File: src/rtl/core_pkg.sv
// Shared decode constants and branch-resolve FSM state for the core back end.
package core_pkg;

  // Opcode values found in code[6:0]
  localparam logic [6:0] OP_BRANCH = 7'b1100011;
  localparam logic [6:0] OP_JAL    = 7'b1101111;
  localparam logic [6:0] OP_JALR   = 7'b1100111;

  // Conditional branch funct3 values
  localparam logic [2:0] F3_BEQ  = 3'b000;
  localparam logic [2:0] F3_BNE  = 3'b001;
  localparam logic [2:0] F3_BLT  = 3'b100;
  localparam logic [2:0] F3_BGE  = 3'b101;
  localparam logic [2:0] F3_BLTU = 3'b110;
  localparam logic [2:0] F3_BGEU = 3'b111;

  // Bit positions inside the 12-bit decoder code
  localparam int unsigned CODE_W      = 12;
  localparam int unsigned CODE_OP_LSB = 0;
  localparam int unsigned CODE_OP_MSB = 6;
  localparam int unsigned CODE_F3_LSB = 7;
  localparam int unsigned CODE_F3_MSB = 9;
  localparam int unsigned CODE_F7B5   = 10;
  localparam int unsigned CODE_RSVD   = 11;

  // Branch resolve FSM state
  typedef enum logic {
    ST_RUN    = 1'b0,
    ST_SQUASH = 1'b1
  } br_state_e;

endpackage

File: src/rtl/branch_cmp.sv
// Conditional-branch comparator: decides taken from funct3 and two operands.
module branch_cmp
  import core_pkg::*;
#(
  parameter int unsigned XLEN = 32
) (
  input  logic [2:0]      funct3,
  input  logic [XLEN-1:0] rs1Val,
  input  logic [XLEN-1:0] rs2Val,
  output logic            taken
);

  // Select the comparison; reserved funct3 encodings are never taken
  always_comb begin
    taken = 1'b0;
    case (funct3)
      F3_BEQ:  taken = (rs1Val == rs2Val);
      F3_BNE:  taken = (rs1Val != rs2Val);
      F3_BLT:  taken = ($signed(rs1Val) <  $signed(rs2Val));
      F3_BGE:  taken = ($signed(rs1Val) >= $signed(rs2Val));
      F3_BLTU: taken = (rs1Val <  rs2Val);
      F3_BGEU: taken = (rs1Val >= rs2Val);
      default: taken = 1'b0;
    endcase
  end

endmodule

File: src/rtl/branch_resolve.sv
// Resolves branches/JAL/JALR, redirects fetch, squashes wrong-path instructions
// and keeps saturating branch statistics.
module branch_resolve
  import core_pkg::*;
#(
  parameter int unsigned XLEN          = 32,
  parameter int unsigned SQUASH_CYCLES = 1,
  parameter int unsigned CNT_W         = 16
) (
  input  logic              clk,
  input  logic              reset,
  input  logic [XLEN-1:0]   pc,
  input  logic              isBranch,
  input  logic [CODE_W-1:0] code,
  input  logic [XLEN-1:0]   imm,
  input  logic [XLEN-1:0]   rs1Val,
  input  logic [XLEN-1:0]   rs2Val,
  output logic [XLEN-1:0]   pcBranch,
  output logic              originPc,
  output logic              squash,
  output logic              linkWrite,
  output logic [XLEN-1:0]   linkValue,
  output logic [CNT_W-1:0]  branchCount,
  output logic [CNT_W-1:0]  takenCount
);

  localparam int unsigned SQ_W = 3;

  br_state_e         state;
  logic [SQ_W-1:0]   sq_cnt;
  logic [6:0]        opcode;
  logic [2:0]        funct3;
  logic              cmp_taken;
  logic              taken_c;
  logic              link_c;
  logic [XLEN-1:0]   target_c;
  logic              unused_code_bits;

  assign opcode = code[CODE_OP_MSB:CODE_OP_LSB];
  assign funct3 = code[CODE_F3_MSB:CODE_F3_LSB];
  // funct7 bit 5 and the reserved bit play no part in branch resolution
  assign unused_code_bits = code[CODE_F7B5] ^ code[CODE_RSVD];

  branch_cmp #(.XLEN(XLEN)) u_cmp (
    .funct3 (funct3),
    .rs1Val (rs1Val),
    .rs2Val (rs2Val),
    .taken  (cmp_taken)
  );

  // Decode the instruction class into taken, link and target
  always_comb begin
    taken_c  = 1'b0;
    link_c   = 1'b0;
    target_c = pc + imm;
    case (opcode)
      OP_BRANCH: taken_c = cmp_taken;
      OP_JAL: begin
        taken_c = 1'b1;
        link_c  = 1'b1;
      end
      OP_JALR: begin
        taken_c  = 1'b1;
        link_c   = 1'b1;
        target_c = (rs1Val + imm) & ~XLEN'(1);
      end
      default: taken_c = 1'b0;
    endcase
  end

  // Wrong-path flag follows the FSM state directly
  assign squash = (state == ST_SQUASH);

  // FSM, redirect/link registers and saturating counters
  always_ff @(posedge clk) begin
    if (!reset) begin
      state       <= ST_RUN;
      sq_cnt      <= '0;
      pcBranch    <= '0;
      originPc    <= 1'b0;
      linkWrite   <= 1'b0;
      linkValue   <= '0;
      branchCount <= '0;
      takenCount  <= '0;
    end else begin
      originPc  <= 1'b0;
      linkWrite <= 1'b0;
      case (state)
        ST_RUN: begin
          if (isBranch) begin
            if (branchCount != '1) branchCount <= branchCount + CNT_W'(1);
            if (taken_c) begin
              pcBranch <= target_c;
              originPc <= 1'b1;
              if (takenCount != '1) takenCount <= takenCount + CNT_W'(1);
              sq_cnt   <= SQ_W'(SQUASH_CYCLES);
              state    <= ST_SQUASH;
              if (link_c) begin
                linkWrite <= 1'b1;
                linkValue <= pc + XLEN'(4);
              end
            end
          end
        end
        ST_SQUASH: begin
          if (sq_cnt <= SQ_W'(1)) begin
            sq_cnt <= '0;
            state  <= ST_RUN;
          end else begin
            sq_cnt <= sq_cnt - SQ_W'(1);
          end
        end
        default: state <= ST_RUN;
      endcase
    end
  end

endmodule

File: config.mk
export PLATFORM = asap7
export DESIGN_NAME = branch_resolve
export DESIGN_NICKNAME = d
export VERILOG_FILES = /design/src/rtl/core_pkg.sv /design/src/rtl/branch_cmp.sv /design/src/rtl/branch_resolve.sv
export SDC_FILE = /design/constraint.sdc
export NUM_CORES = 1
export LEC_CHECK = 0
export ABC_AREA = 1
export BUFFER_PORTS_ARGS = -buffer_cell BUFx3_ASAP7_75t_R
export CAP_MARGIN = 20
export CELL_PAD_IN_SITES_DETAIL_PLACEMENT = 1
export CELL_PAD_IN_SITES_GLOBAL_PLACEMENT = 1
export CORE_MARGIN = 2
export CORE_UTILIZATION = 48
export CORNER = WC
export DETAILED_ROUTE_END_ITERATION = 8
export PLACE_DENSITY_LB_ADDON = 0.1
export SLEW_MARGIN = 10
export SYNTH_ARGS = -nofsm -noshare
export SYNTH_HDL_FRONTEND = slang
export SYNTH_SLANG_ARGS = --single-unit
File: constraint.sdc
# times in ps, capacitances in fF
create_clock -name clk -period 1520 [get_ports clk]
set_input_delay 228 -clock clk [delete_from_list [all_inputs] [get_ports clk]]
set_output_delay 228 -clock clk [all_outputs]
set_load 10 [all_outputs]
=== After elaboration in Yosys (flattened, before gate mapping) ===
Index checks and enable logic that the tools add are counted.

* Add/subtract/negate cells: 6
* Order comparisons: 5
* Equal/unequal tests: 14
* Multiplexer cells: 13
* Bitwise logic cells: 4
* Reductions and logical operators: 9

{| class="wikitable"
|+ Operator list
! kind !! number
|-
| adder 32 bit || 2
|-
| >= comparator 32 bit || 2
|-
| less-than comparator 32 bit || 2
|-
| adder 16 x 1 -> 16 bit (second input constant) || 2
|-
| adder 32 x 3 -> 32 bit (second input constant) || 1
|-
| equality test 32 bit || 1
|-
| two-way mux 32 bit || 1
|-
| inequality test 16 bit (second input constant) || 2
|-
| inequality test 32 bit || 1
|-
| equality test 7 bit (second input constant) || 3
|-
| equality test 3 bit (second input constant) || 4
|-
| two-way mux 3 bit || 3
|-
| AND reduction 4 bit || 2
|-
| one-hot mux 1 bit (6 select lines) || 1
|-
| one-hot mux 3 bit (2 select lines) || 1
|-
| AND reduction 3 bit || 2
|-
| two-way mux 1 bit || 5
|-
| inequality test 2 bit (second input constant) || 2
|-
| inverter 1 bit || 4
|-
| one-hot mux 1 bit (2 select lines) || 2
|-
| OR reduction 2 bit || 2
|-
| OR reduction 4 bit || 1
|-
| equality test 3 x 1 -> 1 bit (second input constant) || 1
|-
| less-or-equal comparator 3 x 1 -> 1 bit (second input constant) || 1
|-
| other kinds (3) || 3
|}

* Register bits: 102
* Output and inout bits: 99
* Word-level logic and storage cells: 59

=== Depth between registers and ports, before layout ===
Gate-level depths: netlist of the first run.

* Depth after elaboration: 6
* Gate-level depth with buffers: 17

=== Hierarchy ===
A second synthesis of the first run with hierarchy kept.

* Cells, all modules: 1769
* Area total of the unflattened synthesis: 188.709 sq um

{| class="wikitable"
|+ By module, submodules not included
! module !! times used !! cells each !! area an instance (sq um)
|-
| branch_resolve || 1 || 1452 || 157.508
|-
| branch_cmp || 1 || 317 || 31.201
|}

=== Worst setup path before layout of the first run ===
Ideal clock, no wire load.

* Path kind: input to register
* Start: in rs1Val[17]
* End: reg sq_cnt[2]
* Setup time: 30.0 ps
* Data arrival time: 697.8 ps
* Slack: 792.1 ps
* Stages: 15
* Buffers on the path: 2
* Cells stage by stage: BUFx3 XNOR2x1 AND2x2 AND2x2 NAND2x2 INVx2 NAND2x2 OAI21x1 INVx1 NOR2x1 AOI21x1 AOI21x1 OAI21x1 BUFx6f AND4x2

* Cells in the longest elaborated chain, start to end: 5
* Elaborated cells on any way between the ends: 10
* Those cells by class: order compare: 4; eq/ne: 3; mux: 2; reduce/logical: 1

{| class="wikitable"
|+ RTL lines
! item !! RTL line !! text
|-
| from (decl) || branch_resolve.sv:16 || <nowiki>input logic [XLEN-1:0] rs1Val,</nowiki>
|-
| >= comparator 32 bit (tied with other cells) || branch_cmp.sv:22 || <nowiki>F3_BGEU: taken = (rs1Val >= rs2Val);</nowiki>
|-
| one-hot mux 1 bit (6 select lines) * || branch_cmp.sv:16 || <nowiki>case (funct3)</nowiki>
|-
| one-hot mux 1 bit (2 select lines) * || branch_resolve.sv:56 || <nowiki>case (opcode)</nowiki>
|-
| inequality test 2 bit (no source line) * || - ||
|-
| AND reduction 2 bit (no source line) * || - ||
|-
| to (signal assigned) || branch_resolve.sv:96 || <nowiki>sq_cnt <= SQ_W'(SQUASH_CYCLES);</nowiki>
|-
| to (signal assigned) || branch_resolve.sv:110 || <nowiki>sq_cnt <= sq_cnt - SQ_W'(1);</nowiki>
|-
| to (decl) || branch_resolve.sv:30 || <nowiki>logic [SQ_W-1:0] sq_cnt;</nowiki>
|}

Mark *: on every way between the ends. The rest lies on a longest branch, timed or not.
A chain may end at the register's enable or synchronous reset.

=== Worst setup path in the final report of the first run ===
* Start: in code[4]
* End: reg pcBranch[26]

* Cells in the longest elaborated chain, start to end: 4
* Elaborated cells on any way between the ends: 7
* Those cells by class: eq/ne: 3; mux: 2; reduce/logical: 2

{| class="wikitable"
|+ RTL lines
! item !! RTL line !! text
|-
| from (decl) || branch_resolve.sv:14 || <nowiki>input logic [CODE_W-1:0] code,</nowiki>
|-
| equality test 7 bit || branch_resolve.sv:56 ||
|-
| OR reduction 2 bit (no source line) || - ||
|-
| one-hot mux 1 bit (2 select lines) || branch_resolve.sv:56 ||
|-
| AND reduction 3 bit (no source line) || - ||
|-
| to (signal assigned) || branch_resolve.sv:93 || <nowiki>pcBranch <= target_c;</nowiki>
|-
| to (decl) || branch_resolve.sv:18 || <nowiki>output logic [XLEN-1:0] pcBranch,</nowiki>
|}

Parallel ways exist; a longest one is shown, timed or not.

==> results of run 1 <==
==> worst min-delay path by stage <==
stage | slack [ps] | endpoint | cells after the start
after floorplan | 76 | pcBranch[0] | 1
after global placement | 78 | pcBranch[10] | 1
after detailed placement | 79 | pcBranch[9] | 1
after CTS | 79 | pcBranch[9] | 1
after global routing | 80 | pcBranch[9] | 1
final | 78 | pcBranch[9] | 1
==> state kept, by name (all words and copies together) (netlist names) <==
signal       flops
originPc         1
pcBranch        32
branchCount     16
linkValue       32
sq_cnt           3
takenCount      16
linkWrite        1
squash           1
==> layout by cell type (no fill, tap or decap), types with 3 or more instances in the layout <==
cell	instances
XNOR2x2	40
INVx2	7
OR3x1	19
AO21x1	80
XOR2x2	122
OR2x2	5
BUFx4	9
NOR2x1	195
OAI22x1	13
AOI21x1	146
XNOR2x1	3
AND3x1	42
OA211x2	4
NAND2x2	5
NOR2x2	4
NAND2x1	188
AO32x1	5
DFFHQNx1	102
BUFx3	240
AND2x2	118
NAND3x1	19
MAJx2	10
INVx1	303
OAI21x1	134
OR4x1	4
OA21x2	87
NOR3x1	10
AND4x1	4
BUFx2	3
==> cell families (layout without fill, tap and decap cells) <==
kind of cell,count (synthesis),after routing,synth area share
compound gates,475,475,0.279
xor+xnor,165,165,0.141
fa+ha+maj,12,12,0.00918
flops,102,102,0.159
buf+inv,383,571,0.106
simple gates,618,618,0.305
==> metrics by stage <==
| step | setup WS, ps | instances | utilization | hold WS, ps |
|---|---|---|---|---|
| detailed placement | 584 | 2071 | 0.540 | 78.8 |
| finish | 701 | 2087 | 0.546 | 77.8 |
| global placement | 589 | 2071 | 0.540 | 78.4 |
| global route | 671 | 2087 | 0.546 | 80.5 |
| CTS | 696 | 2087 | 0.546 | 78.7 |
| floorplan | 792 | 1755 | - | 75.5 |
==> final cells by class <==
| cell class | count | area share |
|---|---|---|
| Tap cell | 144 | 0.0201 |
| Multi-Input combinational cell | 1270 | 0.658 |
| Clock buffer | 11 | 0.00857 |
| Clock inverter | 5 | 0.00355 |
| Inverter | 311 | 0.0656 |
| Sequential cell | 102 | 0.142 |
| Timing Repair Buffer | 244 | 0.102 |
==> power by group <==
part | switching (W) | internal, W | total (W)
clock | 0.0000235 | 0.0000206 | 0.0000442
sequential | 0.000000307 | 0.0000627 | 0.0000633
combinational | 0.0000506 | 0.0000413 | 0.0000942
total | 0.0000745 | 0.000125 | 0.000202
==> metal layers <==
layer  vias to the layer above  track usage  wire, um  part of all wire
M3                         578        0.189      2060              0.45
M1                        5879            -         -                 -
M4                         141       0.0299       421             0.093
M7                           -            0         0                 0
M6                           2            0         0                 0
M2                        7517        0.215      1800              0.40
M5                           4       0.0341       258             0.057
==> impl_results.md, run 1 <==
* Crit-path max FO at 26
* Hold path start: pcBranch[9]
* Hold crit path type: flip-flop to flip-flop
* Gr ovfl total at 0
* Cts hold-fix bufs at 0
* FF-to-FF setup slack at 878 ps
* Worst R2R Path Depth at 13
* Ys async rst share at 0
* Pwr Total at 0.000202 W
* WP data required at 1593 ps
* Largest net degree at the start of global routing at 63
* CP startpoint: code[4]
* Slew Limit Fails at 0
* Die span in x at 23.8 um
* Dpl hpwl at 4030 um
* Syn Std Cell Area at 187 um2
* Total track usage at 0.0960
* Crit-path cells: BUFx3 > INVx1 > AND3x1 > AND4x1 > AND2x2 > INVx2 > BUFx2 > AOI21x1 > OAI21x1 > AND2x2 > AOI21x1
* Initial Utilization at 0.489
* Clock transition at path regs at 50 ps
* Drt drc at 0
* YS warnings at 1
* # Max-Cap Violations at 0
* Longest Clk Path Bufs at 2
* CTS tree: built
* CP endpoint kind: flip-flop
* Synth area leaders: DFFHQNx1, XOR2x2, NOR2x1
* Number of diodes at 0
* Vias at 14.1k
* Top cell type's share of synthesized area at 0.159
* Core Box Area at 383 um2
* Worst EP arrival at 893 ps
* Final Hold Viols at 0
* Unique masters post-synth at 41
* Crit path largest cell delay at 138 ps
* FF+latch count, synth at 102
* Fraction of layout cells with a size suffix above 1 at 0.343
* Layout Skew at 9.06 ps
* Port-buffer cells at 239
* Die ar. at 565 um2
* Initial DRC count at 206
* Setup-failing EPs final at 0
* Status: complete, no violations
* Critical Path End: pcBranch[26]
* Crit path kind: input pin to flip-flop
* I/O pin cnt at 242
* RePlAce Congestion at 0.560
* Reg2reg start: takenCount[0]
* Wire per inst at 2.17 um
* Commonest cells in the netlist: INVx1, NOR2x1, NAND2x1, AOI21x1, OAI21x1
* Slew HR at 0.224
* Register Area at 29.7 um2
* CTS buffer count at 9
* Yosys top cell by area: DFFHQNx1
* Worst setup SP type: input pin
* Post-route setup TNS at 0 ps
* Routed Antenna Nets at 0
* Post-route clock period utilization at 0.539
* Final-stage net count at 2083
* Syn Nets at 1900
* Synthesis-to-finish area growth at 11.7%
* Gate Count Post-Synth at 1755
* Cell Rows at 72
* Max VDD drop at 0.626 mV
* Fill cells at 3073
* Pre-Repair DR Iteration Count at 3
* Tightest Pin Transition at 248 ps
* Count leader, synth: INVx1
* Top_reg_cell synth: DFFHQNx1
* Seq/Total Area, Yosys at 0.159
* Multi-input logic area at 138 um2
* TritonCTS Sinks at 102
* First-pass GRT wire length at 7010 um
* LEAKAGE at 2610 nW
* Number of global-route vias before repair at 13.9k
* Worst path bufs/invs at 4
* CP delay by family, top: simple AND/OR/NAND/NOR gates
* Chip Height at 23.8 um
* Detailed Route WL at 4540 um
* Peak Freq at 1220 MHz
* Reg-to-Reg End: takenCount[11]
* H-Tree Depth at 3
* Cell count along the critical path at 11
* Post CTS Setup Buffer Count at 0
* DP Area at 207 um2
* Skew-Pair Late Insertion Delay at 101 ps
* Final instance area at 209 um2
* PD cells at 963 mW/mm2
* RSZ-0062 raised after global routing: no
* Syn avg cell area at 0.107 um2
* CTS root buffer: BUFx4
* CP max stage cell: AND2x2
* Final min period at 819 ps
* Vias/cell at 6.77
* Post-cts gate resize count at 0
Power figures use the tool's default switching activity.
==> run 2, diff against run 1 <==
- CORE_UTILIZATION: 48 -> 40
- clock period: 1520 -> 670 ps (I/O delays scaled with it)
==> run 2 against run 1 <==
Net effect: global-route usage shrank 1.0 points; sequential share of layout area shrank 0.066 points; first-iteration DRC count shrank 45%; core utilization shrank 8.9 points; routed wire length grew 3.9%; largest cell class unchanged; largest power group unchanged.
==> impl_results.md, run 2 (synthesis results as in run 1) <==
* Hold EP: linkValue[0]
* CP delay by family, top: simple AND/OR/NAND/NOR gates
* Cell Rows at 79
* Final min period at 605 ps
* First-pass GRT wire length at 7180 um
* CTS buffer count at 9
* Post-route setup TNS at 0 ps
* Tightest Pin Transition at 245 ps
* Chip Height at 25.6 um
* Clock transition at path regs at 29 ps
* CTS tree: built
* Die ar. at 658 um2
* Hold path start: pc[0]
* Clock share of power at 0.208
* Crit-path most repeated cell: NOR2x1
* Slew Limit Fails at 0
* RSZ-0062 raised after global routing: no
* CTS root buffer: BUFx8
* RePlAce Congestion at 0.563
* Number of global-route vias before repair at 13.8k
* Slack of the critical path at 64.6 ps
* Cts hold-fix bufs at 0
* Crit-path max FO at 14
* CP endpoint kind: flip-flop
* Worst hold stages at 2
* Wire per inst at 2.23 um
* Commonest non-fill, non-tap cells in the layout: INVx1, BUFx3, NOR2x1, NAND2x1, AOI21x1
* Worst R2R Path Depth at 13
* Die span in x at 25.6 um
* I/O pin cnt at 242
* Number of diodes at 0
* PD cells at 2140 mW/mm2
* Core Box Area at 460 um2
* Initial Utilization at 0.408
* Hold crit path type: input pin to flip-flop
* Final Hold Viols at 0
* Sequential share of power at 0.321
* Peak Freq at 1650 MHz
* Port-buffer cells at 239
* Largest net degree at the start of global routing at 39
* Post-route clock period utilization at 0.904
* FF-to-FF setup slack at 65 ps
* CP max stage cell: DFFHQNx1
* Dpl ws at 15.4 ps
* Dpl hpwl at 4210 um
* Reg2reg start: takenCount[0]
* Detailed Route WL at 4710 um
* Initial DRC count at 113
* Post-cts gate resize count at 0
* Layout Skew at 4.94 ps
* Slew HR at 0.234
* Setup-failing EPs final at 0
* Hold Slack at 54.6 ps
* Synthesis-to-finish area growth at 12.2%
* Skew-Pair Late Insertion Delay at 80 ps
* Drt drc at 0
* Routed Antenna Nets at 0
* Fill cells at 3329
* Crit-path cells: NOR2x1 > AND2x2 > NAND2x1 > NOR2x1 > NAND2x1 > NOR2x1 > AND2x2 > NAND2x1 > NOR2x1 > AND3x1 > INVx2 > AND3x1 > NOR2x1
* Combinational power share at 0.471
* Internal power at 0.000281 W
* Switching Fraction at 0.369
* Worst path bufs/invs at 1
* Final-stage net count at 2093
* Pre-Repair DR Iteration Count at 3
* Fraction of layout cells with a size suffix above 1 at 0.346
* Worst EP arrival at 681 ps
* Switching pwr at 0.000166 W
* Crit path kind: flip-flop to flip-flop
* WP data required at 746 ps
* Longest Clk Path Bufs at 2
* Vias/cell at 6.75
* # Max-Cap Violations at 0
* TritonCTS Sinks at 102
* Reg-to-Reg End: takenCount[13]
* Most common cell after layout, fill and taps aside: INVx1
* Status: complete, no violations
* Worst setup SP type: flip-flop
* Largest regs: linkValue: 32 flops, pcBranch: 32 flops
* LEAKAGE at 2640 nW
* Gr ovfl total at 0
* H-Tree Depth at 3
* Total track usage at 0.0855
* Crit path largest cell delay at 104 ps
* Post CTS Setup Buffer Count at 0
* Max VDD drop at 1.63 mV
* Vias at 14.2k
-- run 2: worst max path at each step --
| stage | start | end | cells after the start |
|---|---|---|---|
| 3_5_place_dp | rs1Val[28] | takenCount[13] | 14 |
| 6_report | takenCount[0] | takenCount[13] | 13 |
| 2_1_floorplan | takenCount[3] | takenCount[3] | 14 |
| 5_1_grt | takenCount[0] | takenCount[13] | 13 |
| 3_3_place_gp | rs1Val[28] | takenCount[13] | 14 |
| 4_1_cts | takenCount[0] | takenCount[13] | 13 |
-- run 2: per-layer routing --
layer / GRT usage / routed length (um)
M2: 0.197 / 1940
M3: 0.163 / 2090
M4: 0.0256 / 382
M5: 0.0333 / 302
M6: 0 / 0
M7: 0 / 0
-- run 2: layout make-up --
type,count,area [um2],area share
clock buffer,13,1.95,0.00929
clock inverter,2,0.204,0.000971
inverter,311,13.7,0.0653
multi-input combinational,1270,138,0.655
sequential,102,29.7,0.141
tap,158,4.61,0.0219
timing repair buffer,254,22.3,0.106
-- run 2: power by group through the flow --
stage / registers, W / logic [W] / clock network (W)
2_1_floorplan: 0.000149 / 0.000174 / 0
3_3_place_gp: 0.000150 / 0.000212 / 0
3_5_place_dp: 0.000150 / 0.000214 / 0
4_1_cts: 0.000144 / 0.000214 / 0.0000955
5_1_grt: 0.000144 / 0.000224 / 0.0000999
6_report: 0.000144 / 0.000212 / 0.0000935
-- run 2: metrics by stage --
step           area [um2]  cells  utilization  total power (W)
3_3_place_gp          208   2095        0.453         0.000361
6_report              210   2110        0.458         0.000450
4_1_cts               210   2110        0.458         0.000454
5_1_grt               210   2110        0.458         0.000468
2_1_floorplan         187   1755            -         0.000323
3_5_place_dp          208   2095        0.453         0.000363
